`config.mk`:
```
export PLATFORM = ihp-sg13g2
export DESIGN_NAME = pong_game_ctrl
export DESIGN_NICKNAME = d
export VERILOG_FILES = /design/src/rtl/pong_pkg.sv /design/src/rtl/pong_tick_timer.sv /design/src/rtl/pong_game_ctrl.sv
export SDC_FILE = /design/constraint.sdc
export NUM_CORES = 1
export LEC_CHECK = 0
export BUFFER_PORTS_ARGS = -buffer_cell sg13g2_buf_1
export CORE_AREA = 17 17 80 83
export CTS_CLUSTER_SIZE = 5
export DETAILED_ROUTE_END_ITERATION = 16
export DIE_AREA = 0 0 97 100
export GPL_TIMING_DRIVEN = 1
export PLACE_DENSITY = 0.76
export SETUP_SLACK_MARGIN = 0.4
export SLEW_MARGIN = 20
export SYNTH_ARGS = -nofsm -noshare
export SYNTH_HDL_FRONTEND = slang
export SYNTH_SLANG_ARGS = --single-unit
```
`constraint.sdc`:
```
create_clock -name clk -period 1.22 [get_ports clk]
set_input_delay 0.122 -clock clk [delete_from_list [all_inputs] [get_ports clk]]
set_output_delay 0.122 -clock clk [all_outputs]
set_load 0.01 [all_outputs]
```
`src/rtl/pong_pkg.sv`:
```
// pong_pkg: shared Pong state encodings, screen geometry and datapath widths
package pong_pkg;
    typedef enum logic [2:0] {
        ST_IDLE  = 3'd0,
        ST_SERVE = 3'd1,
        ST_PLAY  = 3'd2,
        ST_POINT = 3'd3,
        ST_OVER  = 3'd4
    } state_e;
    localparam int SCREEN_WIDTH  = 640;
    localparam int SCREEN_HEIGHT = 480;
    localparam int BALL_SIZE     = 8;
    localparam int PADDLE_WIDTH  = 8;
    localparam int PADDLE_HEIGHT = 64;
    localparam int SPEED_W       = 3;
    localparam int SCORE_W       = 4;
    function automatic int max_int(input int a, input int b);
        return (a > b) ? a : b;
    endfunction
endpackage

```
`src/rtl/pong_tick_timer.sv`:
```
// pong_tick_timer: loadable frame-tick down-counter; done_o flags the last tick
module pong_tick_timer #(
    parameter int W = 2
) (
    input  logic         clk,
    input  logic         rst_n,
    input  logic         load_i,
    input  logic [W-1:0] load_val_i,
    input  logic         tick_i,
    output logic         done_o
);
    logic [W-1:0] cnt_q, cnt_d;
    // load wins over counting; the counter parks at zero
    always_comb cnt_d = load_i ? load_val_i : (tick_i && cnt_q != '0) ? cnt_q - 1'b1 : cnt_q;
    // count register
    always_ff @(posedge clk) begin
        if (!rst_n) cnt_q <= '0;
        else        cnt_q <= cnt_d;
    end
    assign done_o = (cnt_q == W'(1));
endmodule

```
`src/rtl/pong_game_ctrl.sv`:
```
// pong_game_ctrl: Pong match sequencer (scores, serve, speed); PONG_SPEEDUP_EN enables hit-driven speedup
module pong_game_ctrl
    import pong_pkg::*;
#(
    parameter int WIN_SCORE        = 7,
    parameter int SERVE_TICKS      = 60,
    parameter int POINT_TICKS      = 30,
    parameter int BASE_SPEED       = 2,
    parameter int MAX_SPEED        = 6,
    parameter int HITS_PER_SPEEDUP = 4
) (
    input  logic       clk,
    input  logic       rst_n,
    input  logic       tick,
    input  logic       start,
    input  logic       hit,
    input  logic       miss_l,
    input  logic       miss_r,
    output logic       move_en,
    output logic       ball_load,
    output logic       serve_dir_x,
    output logic [2:0] speed,
    output logic [3:0] score_l,
    output logic [3:0] score_r,
    output logic       game_over,
    output logic       winner,
    output logic [2:0] state
);
    localparam logic [2:0] S_IDLE  = ST_IDLE;
    localparam logic [2:0] S_SERVE = ST_SERVE;
    localparam logic [2:0] S_PLAY  = ST_PLAY;
    localparam logic [2:0] S_POINT = ST_POINT;
    localparam logic [2:0] S_OVER  = ST_OVER;
    localparam int TW = $clog2(max_int(SERVE_TICKS, POINT_TICKS) + 1);

    logic [2:0]         state_q, state_d;
    logic [SCORE_W-1:0] score_l_q, score_l_d, score_r_q, score_r_d;
    logic               dir_q, dir_d, winner_q, winner_d, load_q;
    logic               serve_entry, t_load, t_done;
    logic [TW-1:0]      t_val;

    pong_tick_timer #(.W(TW)) u_timer (
        .clk        (clk),
        .rst_n      (rst_n),
        .load_i     (t_load),
        .load_val_i (t_val),
        .tick_i     (tick && (state_q == S_SERVE || state_q == S_POINT)),
        .done_o     (t_done)
    );

    // match FSM: start, timer expiry and miss handling (miss_l has priority)
    always_comb begin
        state_d     = state_q;
        score_l_d   = score_l_q;
        score_r_d   = score_r_q;
        dir_d       = dir_q;
        winner_d    = winner_q;
        serve_entry = 1'b0;
        t_load      = 1'b0;
        t_val       = TW'(SERVE_TICKS);
        if ((state_q == S_IDLE || state_q == S_OVER) && start) begin
            score_l_d   = '0;
            score_r_d   = '0;
            dir_d       = 1'b1;
            t_load      = 1'b1;
            serve_entry = 1'b1;
            state_d     = S_SERVE;
        end else if (state_q == S_SERVE && tick && t_done) begin
            state_d = S_PLAY;
        end else if (state_q == S_PLAY && (miss_l || miss_r)) begin
            if (miss_l) begin
                score_r_d = score_r_q + 1'b1;
                dir_d     = 1'b0;
            end else begin
                score_l_d = score_l_q + 1'b1;
                dir_d     = 1'b1;
            end
            if ((miss_l ? score_r_d : score_l_d) == SCORE_W'(WIN_SCORE)) begin
                winner_d = miss_l;
                state_d  = S_OVER;
            end else begin
                t_load  = 1'b1;
                t_val   = TW'(POINT_TICKS);
                state_d = S_POINT;
            end
        end else if (state_q == S_POINT && tick && t_done) begin
            t_load      = 1'b1;
            serve_entry = 1'b1;
            state_d     = S_SERVE;
        end
    end

    // match state registers
    always_ff @(posedge clk) begin
        if (!rst_n) begin
            state_q   <= S_IDLE;
            score_l_q <= '0;
            score_r_q <= '0;
            dir_q     <= 1'b1;
            winner_q  <= 1'b0;
            load_q    <= 1'b0;
        end else begin
            state_q   <= state_d;
            score_l_q <= score_l_d;
            score_r_q <= score_r_d;
            dir_q     <= dir_d;
            winner_q  <= winner_d;
            load_q    <= serve_entry;
        end
    end

`ifdef PONG_SPEEDUP_EN
    localparam int HW = $clog2(HITS_PER_SPEEDUP + 1);
    logic [HW-1:0]      hits_q, hits_d;
    logic [SPEED_W-1:0] speed_q, speed_d;
    // a full hit count bumps speed one cycle later; every serve restores base speed
    always_comb begin
        hits_d  = hits_q;
        speed_d = speed_q;
        if (hits_q == HW'(HITS_PER_SPEEDUP)) begin
            hits_d  = '0;
            speed_d = (speed_q < SPEED_W'(MAX_SPEED)) ? speed_q + 1'b1 : speed_q;
        end
        if (state_q == S_PLAY && hit) hits_d = hits_d + 1'b1;
        if (serve_entry) begin
            hits_d  = '0;
            speed_d = SPEED_W'(BASE_SPEED);
        end
    end
    // speed and hit-count registers
    always_ff @(posedge clk) begin
        if (!rst_n) begin
            hits_q  <= '0;
            speed_q <= SPEED_W'(BASE_SPEED);
        end else begin
            hits_q  <= hits_d;
            speed_q <= speed_d;
        end
    end
    assign speed = speed_q;
`else
    logic unused_speedup;
    assign unused_speedup = hit ^ (HITS_PER_SPEEDUP == 0) ^ (MAX_SPEED == 0);
    assign speed = SPEED_W'(BASE_SPEED);
`endif

    assign state       = state_q;
    assign move_en     = (state_q == S_PLAY);
    assign game_over   = (state_q == S_OVER);
    assign ball_load   = load_q;
    assign serve_dir_x = dir_q;
    assign score_l     = score_l_q;
    assign score_r     = score_r_q;
    assign winner      = winner_q;
endmodule

```
==> impl_results.html, run 1 <==
<table>
<tr><th>Metric</th><th>Value</th></tr>
<tr><th colspan="2">Finish</th></tr>
<tr><td>Fraction of layout cells with a size suffix above 1</td><td>18.7%</td></tr>
<tr><td>Diode count</td><td>0</td></tr>
<tr><td>Count of nets after finishing</td><td>199</td></tr>
<tr><td>Summed area of non-filler cells in the final layout</td><td>2650 um^2</td></tr>
<tr><td>Area delta synth-&gt;final</td><td>35.0%</td></tr>
<tr><td>Filler instances</td><td>185</td></tr>
<tr><th colspan="2">GRT</th></tr>
<tr><td>Vias in the first global route</td><td>1082</td></tr>
<tr><td>Gr usage total</td><td>6.46%</td></tr>
<tr><td>Antenna violations before repair</td><td>0</td></tr>
<tr><td>Wire length of the first global-routing pass</td><td>6730 um</td></tr>
<tr><td>Overall overflow remaining after global route</td><td>0</td></tr>
<tr><td>Maximum number of pins on one net before global-route repair</td><td>9</td></tr>
<tr><th colspan="2">Floorplanning</th></tr>
<tr><td>Total die area</td><td>9700 um^2</td></tr>
<tr><td>Starting density of the core</td><td>51.9%</td></tr>
<tr><td>N_taps</td><td>0</td></tr>
<tr><td>Placeable Area</td><td>3770 um^2</td></tr>
<tr><td>Count of boundary I/O pins</td><td>26</td></tr>
<tr><td>Die X</td><td>97 um</td></tr>
<tr><td>Total number of placement rows</td><td>16</td></tr>
<tr><td>Die extent in y</td><td>100 um</td></tr>
<tr><th colspan="2">STA</th></tr>
<tr><td>Worst clock skew</td><td>0.00711 ns</td></tr>
<tr><td>Hold slack</td><td>0.149 ns</td></tr>
<tr><td>Final setup violation count</td><td>0</td></tr>
<tr><td>Final critical delay including setup and external delays</td><td>1.09 ns</td></tr>
<tr><td>Final hold viol count</td><td>0</td></tr>
<tr><td>Final sum of negative setup slack</td><td>0 ns</td></tr>
<tr><td>Worst-Margin Slew</td><td>0.206 ns</td></tr>
<tr><td>Max-fanout violation count</td><td>0</td></tr>
<tr><td>Worst slew margin relative to its limit</td><td>91.8%</td></tr>
<tr><td>RSZ-0062 raised after global routing</td><td>true</td></tr>
<tr><td>Final Max Tran Viols</td><td>0</td></tr>
<tr><td>Highest clock rate</td><td>916 MHz</td></tr>
<tr><td>Post-route clock period utilization</td><td>89.5%</td></tr>
<tr><th colspan="2">Route</th></tr>
<tr><td>Vias per cell</td><td>5.46</td></tr>
<tr><td>Number of routed nets with antenna violations</td><td>0</td></tr>
<tr><td>Metal4 wire length</td><td>257 um</td></tr>
<tr><td>Final wirelength</td><td>4220 um</td></tr>
<tr><td>Iteration-0 DRC count of the detailed router</td><td>84</td></tr>
<tr><td>Metal2 layer wirelength in the final routing</td><td>2300 um</td></tr>
<tr><td>DRC violation count after routing</td><td>0</td></tr>
<tr><td>Metal3 WL post-DR</td><td>1660 um</td></tr>
<tr><td>DR WL/cell</td><td>21.9 um</td></tr>
<tr><td>First-pass DRT Iterations</td><td>4</td></tr>
<tr><td>Via count</td><td>1054</td></tr>
<tr><th colspan="2">Synthesis</th></tr>
<tr><td>Syn. warnings</td><td>1</td></tr>
<tr><td>Count of state elements after synthesis</td><td>20</td></tr>
<tr><td>Distinct cells, synth</td><td>30</td></tr>
<tr><td>Ranking of synthesized cells by area</td><td>sg13g2_dfrbpq_1, sg13g2_nor2_1, sg13g2_xor2_1, sg13g2_a21oi_1, sg13g2_nand2_1</td></tr>
<tr><td>Synthesized area</td><td>1960 um^2</td></tr>
<tr><td>Share of the synthesized area in the top cell type</td><td>50.0%</td></tr>
<tr><td>Average footprint of a synthesized cell</td><td>16.3 um^2</td></tr>
<tr><td>Main combinational cell family by area after synthesis</td><td>simple AND/OR/NAND/NOR gates</td></tr>
<tr><td>Fraction of synthesized cell area in xor and xnor cells</td><td>5.93%</td></tr>
<tr><td>Basic-gate share of the synthesized area counting and, or, nand and nor cells</td><td>30.4%</td></tr>
<tr><td>Post-synthesis compound-gate area fraction</td><td>9.07%</td></tr>
<tr><td>Sequential share of the synthesized area</td><td>50.0%</td></tr>
<tr><td>Cell type with the highest aggregate area in the netlist</td><td>sg13g2_dfrbpq_1</td></tr>
<tr><td>Post-synthesis mux area share</td><td>0%</td></tr>
<tr><td>Number of standard cells after synthesis</td><td>120</td></tr>
<tr><th colspan="2">Placed design</th></tr>
<tr><td>Number of I/O port buffers</td><td>21</td></tr>
<tr><td>Placed standard-cell area</td><td>2280 um^2</td></tr>
<tr><td>Total half-perimeter wirelength after legalization and detailed placement</td><td>2760 um</td></tr>
<tr><td>Last weighted congestion value of the routability-driven placer</td><td>0.495</td></tr>
<tr><th colspan="2">Power</th></tr>
<tr><td>Pwr dens</td><td>485 nW/um^2</td></tr>
<tr><td>Psw</td><td>226 uW</td></tr>
<tr><td>Comb power frac</td><td>8.4%</td></tr>
<tr><td>Leak Pwr</td><td>84.8 nW</td></tr>
<tr><td>Power share of the sequential group</td><td>71.5%</td></tr>
<tr><td>Sw Ratio</td><td>17.7%</td></tr>
<tr><td>Worst supply voltage drop on vdd</td><td>3810 uV</td></tr>
<tr><td>Internal portion of total power</td><td>1.06 mW</td></tr>
<tr><td>Proportion of power drawn by the clock network</td><td>20.1%</td></tr>
<tr><th colspan="2">CTS</th></tr>
<tr><td>TritonCTS clock tree</td><td>done</td></tr>
<tr><td>Root buffer cell</td><td>sg13g2_buf_2</td></tr>
<tr><td>Clock transition at path regs</td><td>0.07 ns</td></tr>
<tr><td>Maximum level of the CTS H-tree</td><td>2</td></tr>
<tr><td>Total number of clock tree sinks</td><td>20</td></tr>
<tr><td>Clk buf depth</td><td>2</td></tr>
<tr><td>Skew-Pair Late Insertion Delay</td><td>0.20 ns</td></tr>
<tr><td>Total clock buffers created by CTS</td><td>5</td></tr>
<tr><td>Quantity of hold-fixing buffers added after cts</td><td>0</td></tr>
<tr><th colspan="2">Worst hold path</th></tr>
<tr><td>Depth of the worst hold-timing path</td><td>2</td></tr>
<tr><td>Min-Delay Path Class</td><td>in2reg</td></tr>
<tr><th colspan="2">Critical path</th></tr>
<tr><td>Crit path DAT</td><td>1.18 ns</td></tr>
<tr><td>Startpoint type of the worst setup path</td><td>flop</td></tr>
<tr><td>CP endpoint kind</td><td>flop</td></tr>
<tr><td>Data required time of the critical path</td><td>1.31 ns</td></tr>
<tr><td>Crit Path Class</td><td>reg2reg</td></tr>
<tr><td>Biggest fanout along the worst timing path</td><td>3</td></tr>
<tr><td>Depth of the worst register-to-register path</td><td>6</td></tr>
<tr><th colspan="2">Outcome</th></tr>
<tr><td>Run status</td><td>finished, final reports clean</td></tr>
<tr><th colspan="2">Run</th></tr>
<tr><td>Maxcap violations</td><td>0</td></tr>
</table>
==> critical path, cell delays in order, from the launching register on <==
cell	delay [ns]
sg13g2_dfrbpq_2	0.21
sg13g2_or4_1	0.24
sg13g2_nor4_2	0.15
sg13g2_a22oi_1	0.14
sg13g2_buf_1	0.10
sg13g2_o21ai_1	0.04
sg13g2_and2_1	0.10
==> cells in the mapped netlist, drive strengths merged <==
cell,number
a21oi,7
a221oi,1
and3,2
nor2b,4
a21o,4
a22oi,2
dfrbpq,20
xor2,7
or4,1
nor4,4
tielo,1
nand2,7
nor3,7
xnor2,1
and4,1
nand2b,1
nor2,16
and2,5
tiehi,1
o21ai,3
buf,5
nand3,5
inv,6
nand3b,4
or2,2
nand4,3
==> stage by stage <==
step | std cells | power (mW) | util, % | worst slack (ns)
final | 193 | 1.28 | 70.1 | 0.128
after global routing | 193 | 1.33 | 70.1 | 0.0366
after CTS | 182 | 1.27 | 67.0 | 0.0797
after detailed placement | 160 | 1.01 | 60.4 | 0.124
after global placement | 160 | 1.01 | 60.4 | 0.189
after floorplan | 141 | 0.990 | - | 0.241
==> metal layers <==
metal | track usage [%] | vias up | part of all wire [%]
Metal3 | 8.74 | 41 | 39
Metal5 | 0 | - | 0.26
Metal1 | - | 545 | -
Metal4 | 0.852 | 6 | 6.1
Metal2 | 17.8 | 462 | 54
==> final timing paths <==
path,from,to,slack [ns]
hold reg to reg,winner,winner,0.34
hold / removal,rst_n,u_timer.cnt_q[0],0.15
setup reg to reg,u_timer.cnt_q[3],u_timer.cnt_q[5],0.13
setup / recovery,u_timer.cnt_q[3],u_timer.cnt_q[5],0.13
==> area by class of cell <==
cell class / count / area, um^2 / share of cell area [%]
inverters: 6 / 47.2 / 1.78
tie cells: 23 / 167 / 6.31
multi-input cells: 87 / 934 / 35.3
flip-flops and latches: 20 / 1000 / 37.8
repair buffers: 49 / 430 / 16.3
clock buffers: 8 / 67.1 / 2.54
==> sequential cells by signal, indices dropped and copies added (netlist names) <==
name / flops
u_timer.cnt_q: 6
score_r: 4
winner: 1
score_l: 4
serve_dir_x: 1
ball_load: 1
state: 3
==> cell families (layout without fill, tap and decap cells) <==
group / count (synthesis) / after routing
simple gates: 62 / 62
compound gates: 17 / 17
xor+xnor: 8 / 8
other cells: 2 / 23
flops: 20 / 20
buf+inv: 11 / 63
==> power by group through the flow <==
stage	registers, mW	logic, mW	clock network (mW)
6_report	0.917	0.108	0.257
5_1_grt	0.916	0.122	0.295
4_1_cts	0.917	0.0926	0.260
3_5_place_dp	0.931	0.0815	0
3_3_place_gp	0.931	0.0775	0
2_1_floorplan	0.929	0.0614	0
==> cells in the final DEF (no fill, tap or decap), drive strengths merged <==
master  netlist  final
nor2b         4      4
dfrbpq       20     20
tiehi         1     21
nand3b        4      4
nand3         5      5
nand2b        1      1
nand2         7      7
xnor2         1      1
and4          1      1
o21ai         3      3
and2          5      5
nor2         16     16
nor4          4      4
nand4         3      3
nor3          7      7
buf           5     57
a21o          4      4
xor2          7      7
inv           6      6
a221oi        1      1
or2           2      2
tielo         1      2
and3          2      2
or4           1      1
a21oi         7      7
a22oi         2      2
==> timing repair <==
action                                  CTS  global route
setup buffers                            14            11
gates resized for setup                  13             8
cloned                                    0             0
pin swaps                                11            10
endpoints found under the setup margin   22            22
No activity file was read; power rests on OpenSTA's default activity.
==> run 2: changes to the inputs <==
- ABC_AREA: unset -> 1
- PLACE_DENSITY: 0.76 -> 0.77
==> impl_results.html, run 2 <==
<table>
<tr><th>Metric</th><th>Value</th></tr>
<tr><th colspan="2">GRT</th></tr>
<tr><td>Maximum number of pins on one net before global-route repair</td><td>8 (-1)</td></tr>
<tr><td>Vias in the first global route</td><td>1128 (+4.3%)</td></tr>
<tr><td>Gr usage total</td><td>6.22% (-0.25 points)</td></tr>
<tr><td>Overall overflow remaining after global route</td><td>0 (unchanged)</td></tr>
<tr><td>Wire length of the first global-routing pass</td><td>6430 um (-4.5%)</td></tr>
<tr><td>Antenna violations before repair</td><td>0 (unchanged)</td></tr>
<tr><th colspan="2">Floorplanning</th></tr>
<tr><td>Total number of placement rows</td><td>16 (unchanged)</td></tr>
<tr><td>Starting density of the core</td><td>53.8% (+1.9 points)</td></tr>
<tr><td>Count of boundary I/O pins</td><td>26 (unchanged)</td></tr>
<tr><td>Total die area</td><td>9700 um^2 (unchanged)</td></tr>
<tr><td>Die extent in y</td><td>100 um (unchanged)</td></tr>
<tr><td>N_taps</td><td>0 (unchanged)</td></tr>
<tr><td>Die X</td><td>97 um (unchanged)</td></tr>
<tr><td>Placeable Area</td><td>3770 um^2 (unchanged)</td></tr>
<tr><th colspan="2">Critical path</th></tr>
<tr><td>Biggest fanout along the worst timing path</td><td>4 (+1)</td></tr>
<tr><td>Crit path DAT</td><td>1.09 ns (-0.09 ns)</td></tr>
<tr><td>Most used cell along the critical path</td><td>sg13g2_inv_2</td></tr>
<tr><td>Slack of the worst reg-to-reg path</td><td>0.18 ns (+0.05 ns)</td></tr>
<tr><td>Crit Path Class</td><td>reg2reg</td></tr>
<tr><td>Worst-path cell chain</td><td>inv_2, nand3_1, buf_4, nor2_2, nand2_2, buf_2, inv_2, nor2_1, nor3_1</td></tr>
<tr><td>Worst path slowest cell</td><td>sg13g2_dfrbpq_2</td></tr>
<tr><td>Data required time of the critical path</td><td>1.27 ns (-0.04 ns)</td></tr>
<tr><td>Slowest cell delay on critical path</td><td>0.22 ns (-0.02 ns)</td></tr>
<tr><td>Depth of the worst register-to-register path</td><td>9 (+3)</td></tr>
<tr><td>CP endpoint kind</td><td>flop</td></tr>
<tr><td>Startpoint type of the worst setup path</td><td>flop</td></tr>
<tr><th colspan="2">STA</th></tr>
<tr><td>Post-route clock period utilization</td><td>85.0% (-4.5 points)</td></tr>
<tr><td>Worst-Margin Slew</td><td>0.156 ns (-0.0502 ns)</td></tr>
<tr><td>Final Max Tran Viols</td><td>0 (unchanged)</td></tr>
<tr><td>Final critical delay including setup and external delays</td><td>1.04 ns (-0.0544 ns)</td></tr>
<tr><td>Hold slack</td><td>0.105 ns (-0.0438 ns)</td></tr>
<tr><td>Worst slew margin relative to its limit</td><td>93.8% (+2.0 points)</td></tr>
<tr><td>Max-fanout violation count</td><td>0 (unchanged)</td></tr>
<tr><td>Final setup violation count</td><td>0 (unchanged)</td></tr>
<tr><td>Final hold viol count</td><td>0 (unchanged)</td></tr>
<tr><td>RSZ-0062 raised after global routing</td><td>true</td></tr>
<tr><td>Worst clock skew</td><td>0.0132 ns (+0.00610 ns)</td></tr>
<tr><td>Highest clock rate</td><td>964 MHz (+5.2%)</td></tr>
<tr><td>Final sum of negative setup slack</td><td>0 ns (unchanged)</td></tr>
<tr><th colspan="2">Worst hold path</th></tr>
<tr><td>Depth of the worst hold-timing path</td><td>2 (unchanged)</td></tr>
<tr><td>Min-Delay Path Class</td><td>in2reg</td></tr>
<tr><th colspan="2">Route</th></tr>
<tr><td>DR WL/cell</td><td>18.9 um (-14%)</td></tr>
<tr><td>DRC violation count after routing</td><td>0 (unchanged)</td></tr>
<tr><td>Vias per cell</td><td>5.15 (-5.7%)</td></tr>
<tr><td>Number of routed nets with antenna violations</td><td>0 (unchanged)</td></tr>
<tr><td>First-pass DRT Iterations</td><td>4 (unchanged)</td></tr>
<tr><td>Via count</td><td>1174 (+11%)</td></tr>
<tr><td>Final wirelength</td><td>4310 um (+2.0%)</td></tr>
<tr><td>Iteration-0 DRC count of the detailed router</td><td>151 (+80%)</td></tr>
<tr><th colspan="2">Power</th></tr>
<tr><td>Pwr dens</td><td>463 nW/um^2 (-4.4%)</td></tr>
<tr><td>Worst supply voltage drop on vdd</td><td>4690 uV (+23%)</td></tr>
<tr><td>Leak Pwr</td><td>76.9 nW (-9.3%)</td></tr>
<tr><th colspan="2">Synthesis</th></tr>
<tr><td>Cell with the most instances after synthesis</td><td>sg13g2_nor2_1</td></tr>
<tr><td>Sequential share of the synthesized area</td><td>48.3% (-1.7 points)</td></tr>
<tr><td>Distinct cells, synth</td><td>24 (-20%)</td></tr>
<tr><td>Synthesized area</td><td>2030 um^2 (+3.6%)</td></tr>
<tr><td>Cell type with the highest aggregate area in the netlist</td><td>sg13g2_dfrbpq_1</td></tr>
<tr><td>Top flip-flop cell by instance count after synthesis</td><td>sg13g2_dfrbpq_1</td></tr>
<tr><td>List of most frequent post-synthesis cells</td><td>sg13g2_nor2_1, sg13g2_dfrbpq_1, sg13g2_inv_1</td></tr>
<tr><td>Average footprint of a synthesized cell</td><td>13.8 um^2 (-15%)</td></tr>
<tr><td>Share of the synthesized area in the top cell type</td><td>48.3% (-1.7 points)</td></tr>
<tr><td>Count of state elements after synthesis</td><td>20 (unchanged)</td></tr>
<tr><td>Syn. warnings</td><td>1 (unchanged)</td></tr>
<tr><td>Number of standard cells after synthesis</td><td>147 (+23%)</td></tr>
<tr><td>Ranking of synthesized cells by area</td><td>sg13g2_dfrbpq_1, sg13g2_nor2_1, sg13g2_nand2_1, sg13g2_nor3_1, sg13g2_inv_1</td></tr>
<tr><th colspan="2">Finish</th></tr>
<tr><td>Register with the most flip-flops</td><td>u_timer.cnt_q</td></tr>
<tr><td>Largest register FFs</td><td>6 (unchanged)</td></tr>
<tr><td>Area delta synth-&gt;final</td><td>38.9%</td></tr>
<tr><td>Count of nets after finishing</td><td>234 (+18%)</td></tr>
<tr><td>Diode count</td><td>0 (unchanged)</td></tr>
<tr><td>Fraction of layout cells with a size suffix above 1</td><td>28.5% (+9.9 points)</td></tr>
<tr><td>Commonest cells after routing, fill and taps aside</td><td>sg13g2_buf_1, sg13g2_tiehi, sg13g2_nor2_1</td></tr>
<tr><td>Leading cell type in the layout, fill and taps excluded</td><td>sg13g2_buf_1</td></tr>
<tr><th colspan="2">Placed design</th></tr>
<tr><td>Last weighted congestion value of the routability-driven placer</td><td>0.473 (-4.4%)</td></tr>
<tr><td>Number of I/O port buffers</td><td>21 (unchanged)</td></tr>
<tr><td>Total half-perimeter wirelength after legalization and detailed placement</td><td>2670 um (-3.4%)</td></tr>
<tr><th colspan="2">CTS</th></tr>
<tr><td>Skew-Pair Late Insertion Delay</td><td>0.20 ns (about the same)</td></tr>
<tr><td>Total number of clock tree sinks</td><td>20 (unchanged)</td></tr>
<tr><td>Root buffer cell</td><td>sg13g2_buf_2</td></tr>
<tr><td>Clk buf depth</td><td>2 (unchanged)</td></tr>
<tr><td>Clock transition at path regs</td><td>0.07 ns (about the same)</td></tr>
<tr><td>Maximum level of the CTS H-tree</td><td>2 (unchanged)</td></tr>
<tr><td>Total clock buffers created by CTS</td><td>5 (unchanged)</td></tr>
<tr><td>TritonCTS clock tree</td><td>done</td></tr>
<tr><th colspan="2">Run</th></tr>
<tr><td>Maxcap violations</td><td>0 (unchanged)</td></tr>
<tr><th colspan="2">Outcome</th></tr>
<tr><td>Run status</td><td>finished, final reports clean</td></tr>
</table>
## run 2: cell types whose count changed after synthesis, sizes merged, moves of 3 or more
cell / before / now
a21o: 4 / 1
and2: 5 / 0
inv: 6 / 22
nand2: 7 / 21
nand3: 5 / 10
nor2: 16 / 31
nor2b: 4 / 8
nor3: 7 / 12
nor4: 4 / 1
xnor2: 1 / 4
xor2: 7 / 1
## run 2: worst paths after layout
path | start | end
worst max-delay path | state[0] | score_l[0]
worst min-delay path | rst_n | u_timer.cnt_q[1]
worst max register to register | state[0] | score_l[0]
worst min register to register | serve_dir_x | serve_dir_x
## run 2: cells by family after synthesis
logic type / share of synthesized area [%]
AND/OR/NAND/NOR: 35.7
flip-flops: 48.3
AO/OA/AOI/OAI: 4.29
XOR/XNOR: 3.57
other: 0.715
buffers and inverters: 7.42
## run 2: area by class of cell
class,count,area (um^2)
Timing Repair Buffer,55,448
Clock buffer,8,67.1
Inverter,22,151
Fill cell,166,954
Sequential cell,20,998
Multi-Input combinational cell,100,989
Tie cell,23,167
## run 2: what timing repair did
| item | CTS | global route |
|---|---|---|
| setup buffers | 15 | 15 |
| hold buffers | 0 | 0 |
| resized for setup | 27 | 19 |
| endpoints found under the setup margin | 21 | 22 |
| pin swaps | 10 | 12 |
## run 2: report_power, final
part	total (mW)	switching (mW)	internal [mW]
Combinational	0.135	0.0824	0.0522
Sequential	0.920	0.0143	0.905
Clock	0.252	0.143	0.109
## run 2: through the flow
stage / util (%) / power (mW) / cell area, um^2 / std cells / setup WS (ns)
floorplan: - / 1.00 / 2190 / 168 / 0.277
CTS: 69.9 / 1.29 / 2640 / 213 / 0.196
finish: 74.7 / 1.31 / 2820 / 228 / 0.183
global route: 74.7 / 1.36 / 2820 / 228 / 0.0868
detailed placement: 62.3 / 1.03 / 2350 / 190 / 0.125
global placement: 62.3 / 1.03 / 2350 / 190 / 0.144
## run 2: critical path, delay by kind of cell (launching register included)
family        cells  cell delay [ns]
simple gates      5             0.39
buf+inv           4             0.28
flops             1             0.22
## run 2: per-layer routing
metal	global-route usage [%]	up-vias	wire (um)	share of wire [%]
Metal1	-	612	-	-
Metal2	16.9	526	2370	55
Metal3	8.96	36	1700	40
Metal4	0.213	0	230	5.3
Metal5	0	-	0	0
==> run 3: changes to the inputs <==
- CTS_CLUSTER_SIZE: 5 -> unset
- clock period: 1.22 -> 1.1 ns (I/O delays scaled with it)
==> impl_results.html, run 3 (synthesized netlist as in run 2, its figures left out) <==
<table>
<tr><th>Metric</th><th>Value</th></tr>
<tr><th colspan="2">Route</th></tr>
<tr><td>Iteration-0 DRC count of the detailed router</td><td>132 (-13%)</td></tr>
<tr><td>Vias per cell</td><td>5.10 (-0.95%)</td></tr>
<tr><td>Number of routed nets with antenna violations</td><td>0 (unchanged)</td></tr>
<tr><td>DRC violation count after routing</td><td>0 (unchanged)</td></tr>
<tr><td>Final wirelength</td><td>4840 um (+12%)</td></tr>
<tr><td>Via count</td><td>1219 (+3.8%)</td></tr>
<tr><td>DR WL/cell</td><td>20.2 um (+7.1%)</td></tr>
<tr><td>First-pass DRT Iterations</td><td>4 (unchanged)</td></tr>
<tr><th colspan="2">STA</th></tr>
<tr><td>Worst clock skew</td><td>0.00953 ns (-0.00368 ns)</td></tr>
<tr><td>Final setup violation count</td><td>0 (unchanged)</td></tr>
<tr><td>RSZ-0062 raised after global routing</td><td>true</td></tr>
<tr><td>Final hold viol count</td><td>0 (unchanged)</td></tr>
<tr><td>Max-fanout violation count</td><td>0 (unchanged)</td></tr>
<tr><td>Final sum of negative setup slack</td><td>0 ns (unchanged)</td></tr>
<tr><td>Post-route clock period utilization</td><td>96.7% (+12 points)</td></tr>
<tr><td>Worst-Margin Slew</td><td>0.185 ns (+0.0290 ns)</td></tr>
<tr><td>Worst slew margin relative to its limit</td><td>92.6% (-1.2 points)</td></tr>
<tr><td>Final Max Tran Viols</td><td>0 (unchanged)</td></tr>
<tr><td>Final critical delay including setup and external delays</td><td>1.06 ns (+0.0264 ns)</td></tr>
<tr><td>Highest clock rate</td><td>940 MHz (-2.5%)</td></tr>
<tr><td>Worst Slack Setup Final</td><td>0.0362 ns (-0.146 ns)</td></tr>
<tr><th colspan="2">Finish</th></tr>
<tr><td>Filler instances</td><td>149 (-10%)</td></tr>
<tr><td>Register with the most flip-flops</td><td>u_timer.cnt_q</td></tr>
<tr><td>Largest register FFs</td><td>6 (unchanged)</td></tr>
<tr><td>Count of nets after finishing</td><td>245 (+4.7%)</td></tr>
<tr><td>Post-layout utilization of the core</td><td>81.2% (+6.4 points)</td></tr>
<tr><td>Diode count</td><td>0 (unchanged)</td></tr>
<tr><td>Area delta synth-&gt;final</td><td>50.8%</td></tr>
<tr><td>Fraction of layout cells with a size suffix above 1</td><td>34.3% (+5.8 points)</td></tr>
<tr><td>Leading cell type in the layout, fill and taps excluded</td><td>sg13g2_buf_1</td></tr>
<tr><td>Commonest cells after routing, fill and taps aside</td><td>sg13g2_buf_1, sg13g2_tiehi, sg13g2_nor2_1</td></tr>
<tr><td>Non-filler cells, final</td><td>239 (+4.8%)</td></tr>
<tr><th colspan="2">CTS</th></tr>
<tr><td>Total number of clock tree sinks</td><td>20 (unchanged)</td></tr>
<tr><td>Total clock buffers created by CTS</td><td>5 (unchanged)</td></tr>
<tr><td>Root buffer cell</td><td>sg13g2_buf_2</td></tr>
<tr><td>Maximum level of the CTS H-tree</td><td>2 (unchanged)</td></tr>
<tr><td>Clk buf depth</td><td>2 (unchanged)</td></tr>
<tr><td>Skew-Pair Late Insertion Delay</td><td>0.20 ns (about the same)</td></tr>
<tr><td>Clock transition at path regs</td><td>0.07 ns (about the same)</td></tr>
<tr><td>TritonCTS clock tree</td><td>done</td></tr>
<tr><th colspan="2">GRT</th></tr>
<tr><td>Gr usage total</td><td>6.60% (+0.38 points)</td></tr>
<tr><td>Wire length of the first global-routing pass</td><td>6850 um (+6.6%)</td></tr>
<tr><td>Antenna violations before repair</td><td>0 (unchanged)</td></tr>
<tr><td>Maximum number of pins on one net before global-route repair</td><td>9 (+1)</td></tr>
<tr><td>Vias in the first global route</td><td>1129 (+0.089%)</td></tr>
<tr><td>Overall overflow remaining after global route</td><td>0 (unchanged)</td></tr>
<tr><th colspan="2">Critical path</th></tr>
<tr><td>CP endpoint kind</td><td>flop</td></tr>
<tr><td>Crit-path leading delay family</td><td>simple AND/OR/NAND/NOR gates</td></tr>
<tr><td>Slowest cell delay on critical path</td><td>0.22 ns (about the same)</td></tr>
<tr><td>Worst-path cell chain</td><td>inv_4, buf_4, nand2_1, nor2_1, nor2b_2, nor2_2, nand3_1, nor2b_1, nor2_1, nor2b_1</td></tr>
<tr><td>Crit path DAT</td><td>1.14 ns (+0.05 ns)</td></tr>
<tr><td>Buf/Inv on CP</td><td>2 (-2)</td></tr>
<tr><td>Data required time of the critical path</td><td>1.17 ns (-0.10 ns)</td></tr>
<tr><td>Biggest fanout along the worst timing path</td><td>5 (+1)</td></tr>
<tr><td>Startpoint type of the worst setup path</td><td>flop</td></tr>
<tr><td>Worst path slowest cell</td><td>sg13g2_dfrbpq_2</td></tr>
<tr><td>Crit Path Class</td><td>reg2reg</td></tr>
<tr><th colspan="2">Floorplanning</th></tr>
<tr><td>Total number of placement rows</td><td>16 (unchanged)</td></tr>
<tr><td>Placeable Area</td><td>3770 um^2 (unchanged)</td></tr>
<tr><td>Starting density of the core</td><td>53.8% (unchanged)</td></tr>
<tr><td>Total die area</td><td>9700 um^2 (unchanged)</td></tr>
<tr><td>N_taps</td><td>0 (unchanged)</td></tr>
<tr><td>Die X</td><td>97 um (unchanged)</td></tr>
<tr><td>Die extent in y</td><td>100 um (unchanged)</td></tr>
<tr><td>Count of boundary I/O pins</td><td>26 (unchanged)</td></tr>
<tr><th colspan="2">Outcome</th></tr>
<tr><td>Run status</td><td>finished, final reports clean</td></tr>
<tr><th colspan="2">Run</th></tr>
<tr><td>Maxcap violations</td><td>0 (unchanged)</td></tr>
<tr><th colspan="2">Worst hold path</th></tr>
<tr><td>Min-Delay Path Class</td><td>in2reg</td></tr>
<tr><th colspan="2">Power</th></tr>
<tr><td>Leak Pwr</td><td>68.2 nW (-11%)</td></tr>
<tr><td>Worst supply voltage drop on vdd</td><td>3530 uV (-25%)</td></tr>
<tr><td>Pwr dens</td><td>481 nW/um^2 (+3.9%)</td></tr>
<tr><th colspan="2">Placed design</th></tr>
<tr><td>Total half-perimeter wirelength after legalization and detailed placement</td><td>2930 um (+9.6%)</td></tr>
<tr><td>Number of I/O port buffers</td><td>21 (unchanged)</td></tr>
<tr><td>Last weighted congestion value of the routability-driven placer</td><td>0.473 (about the same)</td></tr>
<tr><td>Pre-CTS setup slack</td><td>0.0422 ns (-0.0831 ns)</td></tr>
<tr><td>Total placed cells including tap cells</td><td>194 (+2.1%)</td></tr>
</table>
## run 3: changes by cell type in the layout (fill, tap and decap cells not counted), sizes merged
cell  change
buf      +11
## run 3: cell type report
type	instances	area [um^2]	area share, %
Sequential cell	20	1010	32.8
Multi-Input combinational cell	100	1030	33.5
Timing Repair Buffer	66	653	21.3
Clock buffer	8	67.1	2.19
Inverter	22	145	4.74
Tie cell	23	167	5.45
## run 3: worst paths after layout
check                           startpoint                to  slack, ns  cells after the start
worst min register to register      winner            winner       0.34                      2
worst min-delay path                 rst_n  u_timer.cnt_q[1]       0.10                      2
worst max register to register    state[2]  u_timer.cnt_q[1]       0.04                     10
worst max-delay path              state[2]  u_timer.cnt_q[1]       0.04                     10
## run 3: repair_timing
| item | in CTS | in global routing |
|---|---|---|
| pin swaps | 14 | 12 |
| setup endpoints to repair | 23 | 30 |
| hold buffers | 0 | 0 |
| setup buffers | 23 | 14 |
| resized for setup | 30 | 31 |
## run 3: metal layers
layer / vias up / track usage (%) / wire length (um)
Metal3: 48 / 9.27 / 1780
Metal2: 537 / 18.5 / 2750
Metal1: 634 / - / -
Metal5: - / 0 / 0
Metal4: 0 / 0.0533 / 305
## run 3: stage by stage
step | instance area (um^2) | hold slack, ns | total power [mW]
CTS | 2790 | 0.0901 | 1.45
floorplan | 2210 | 0.200 | 1.12
global placement | 2400 | 0.296 | 1.14
global route | 3060 | 0.0872 | 1.53
detailed placement | 2400 | 0.301 | 1.15
finish | 3060 | 0.105 | 1.47
## run 3: report_power, final
part / internal, mW / total [mW] / switching (mW)
logic: 0.0667 / 0.169 / 0.102
clock network: 0.121 / 0.283 / 0.162
registers: 1.01 / 1.02 / 0.0151
total: 1.19 / 1.47 / 0.280
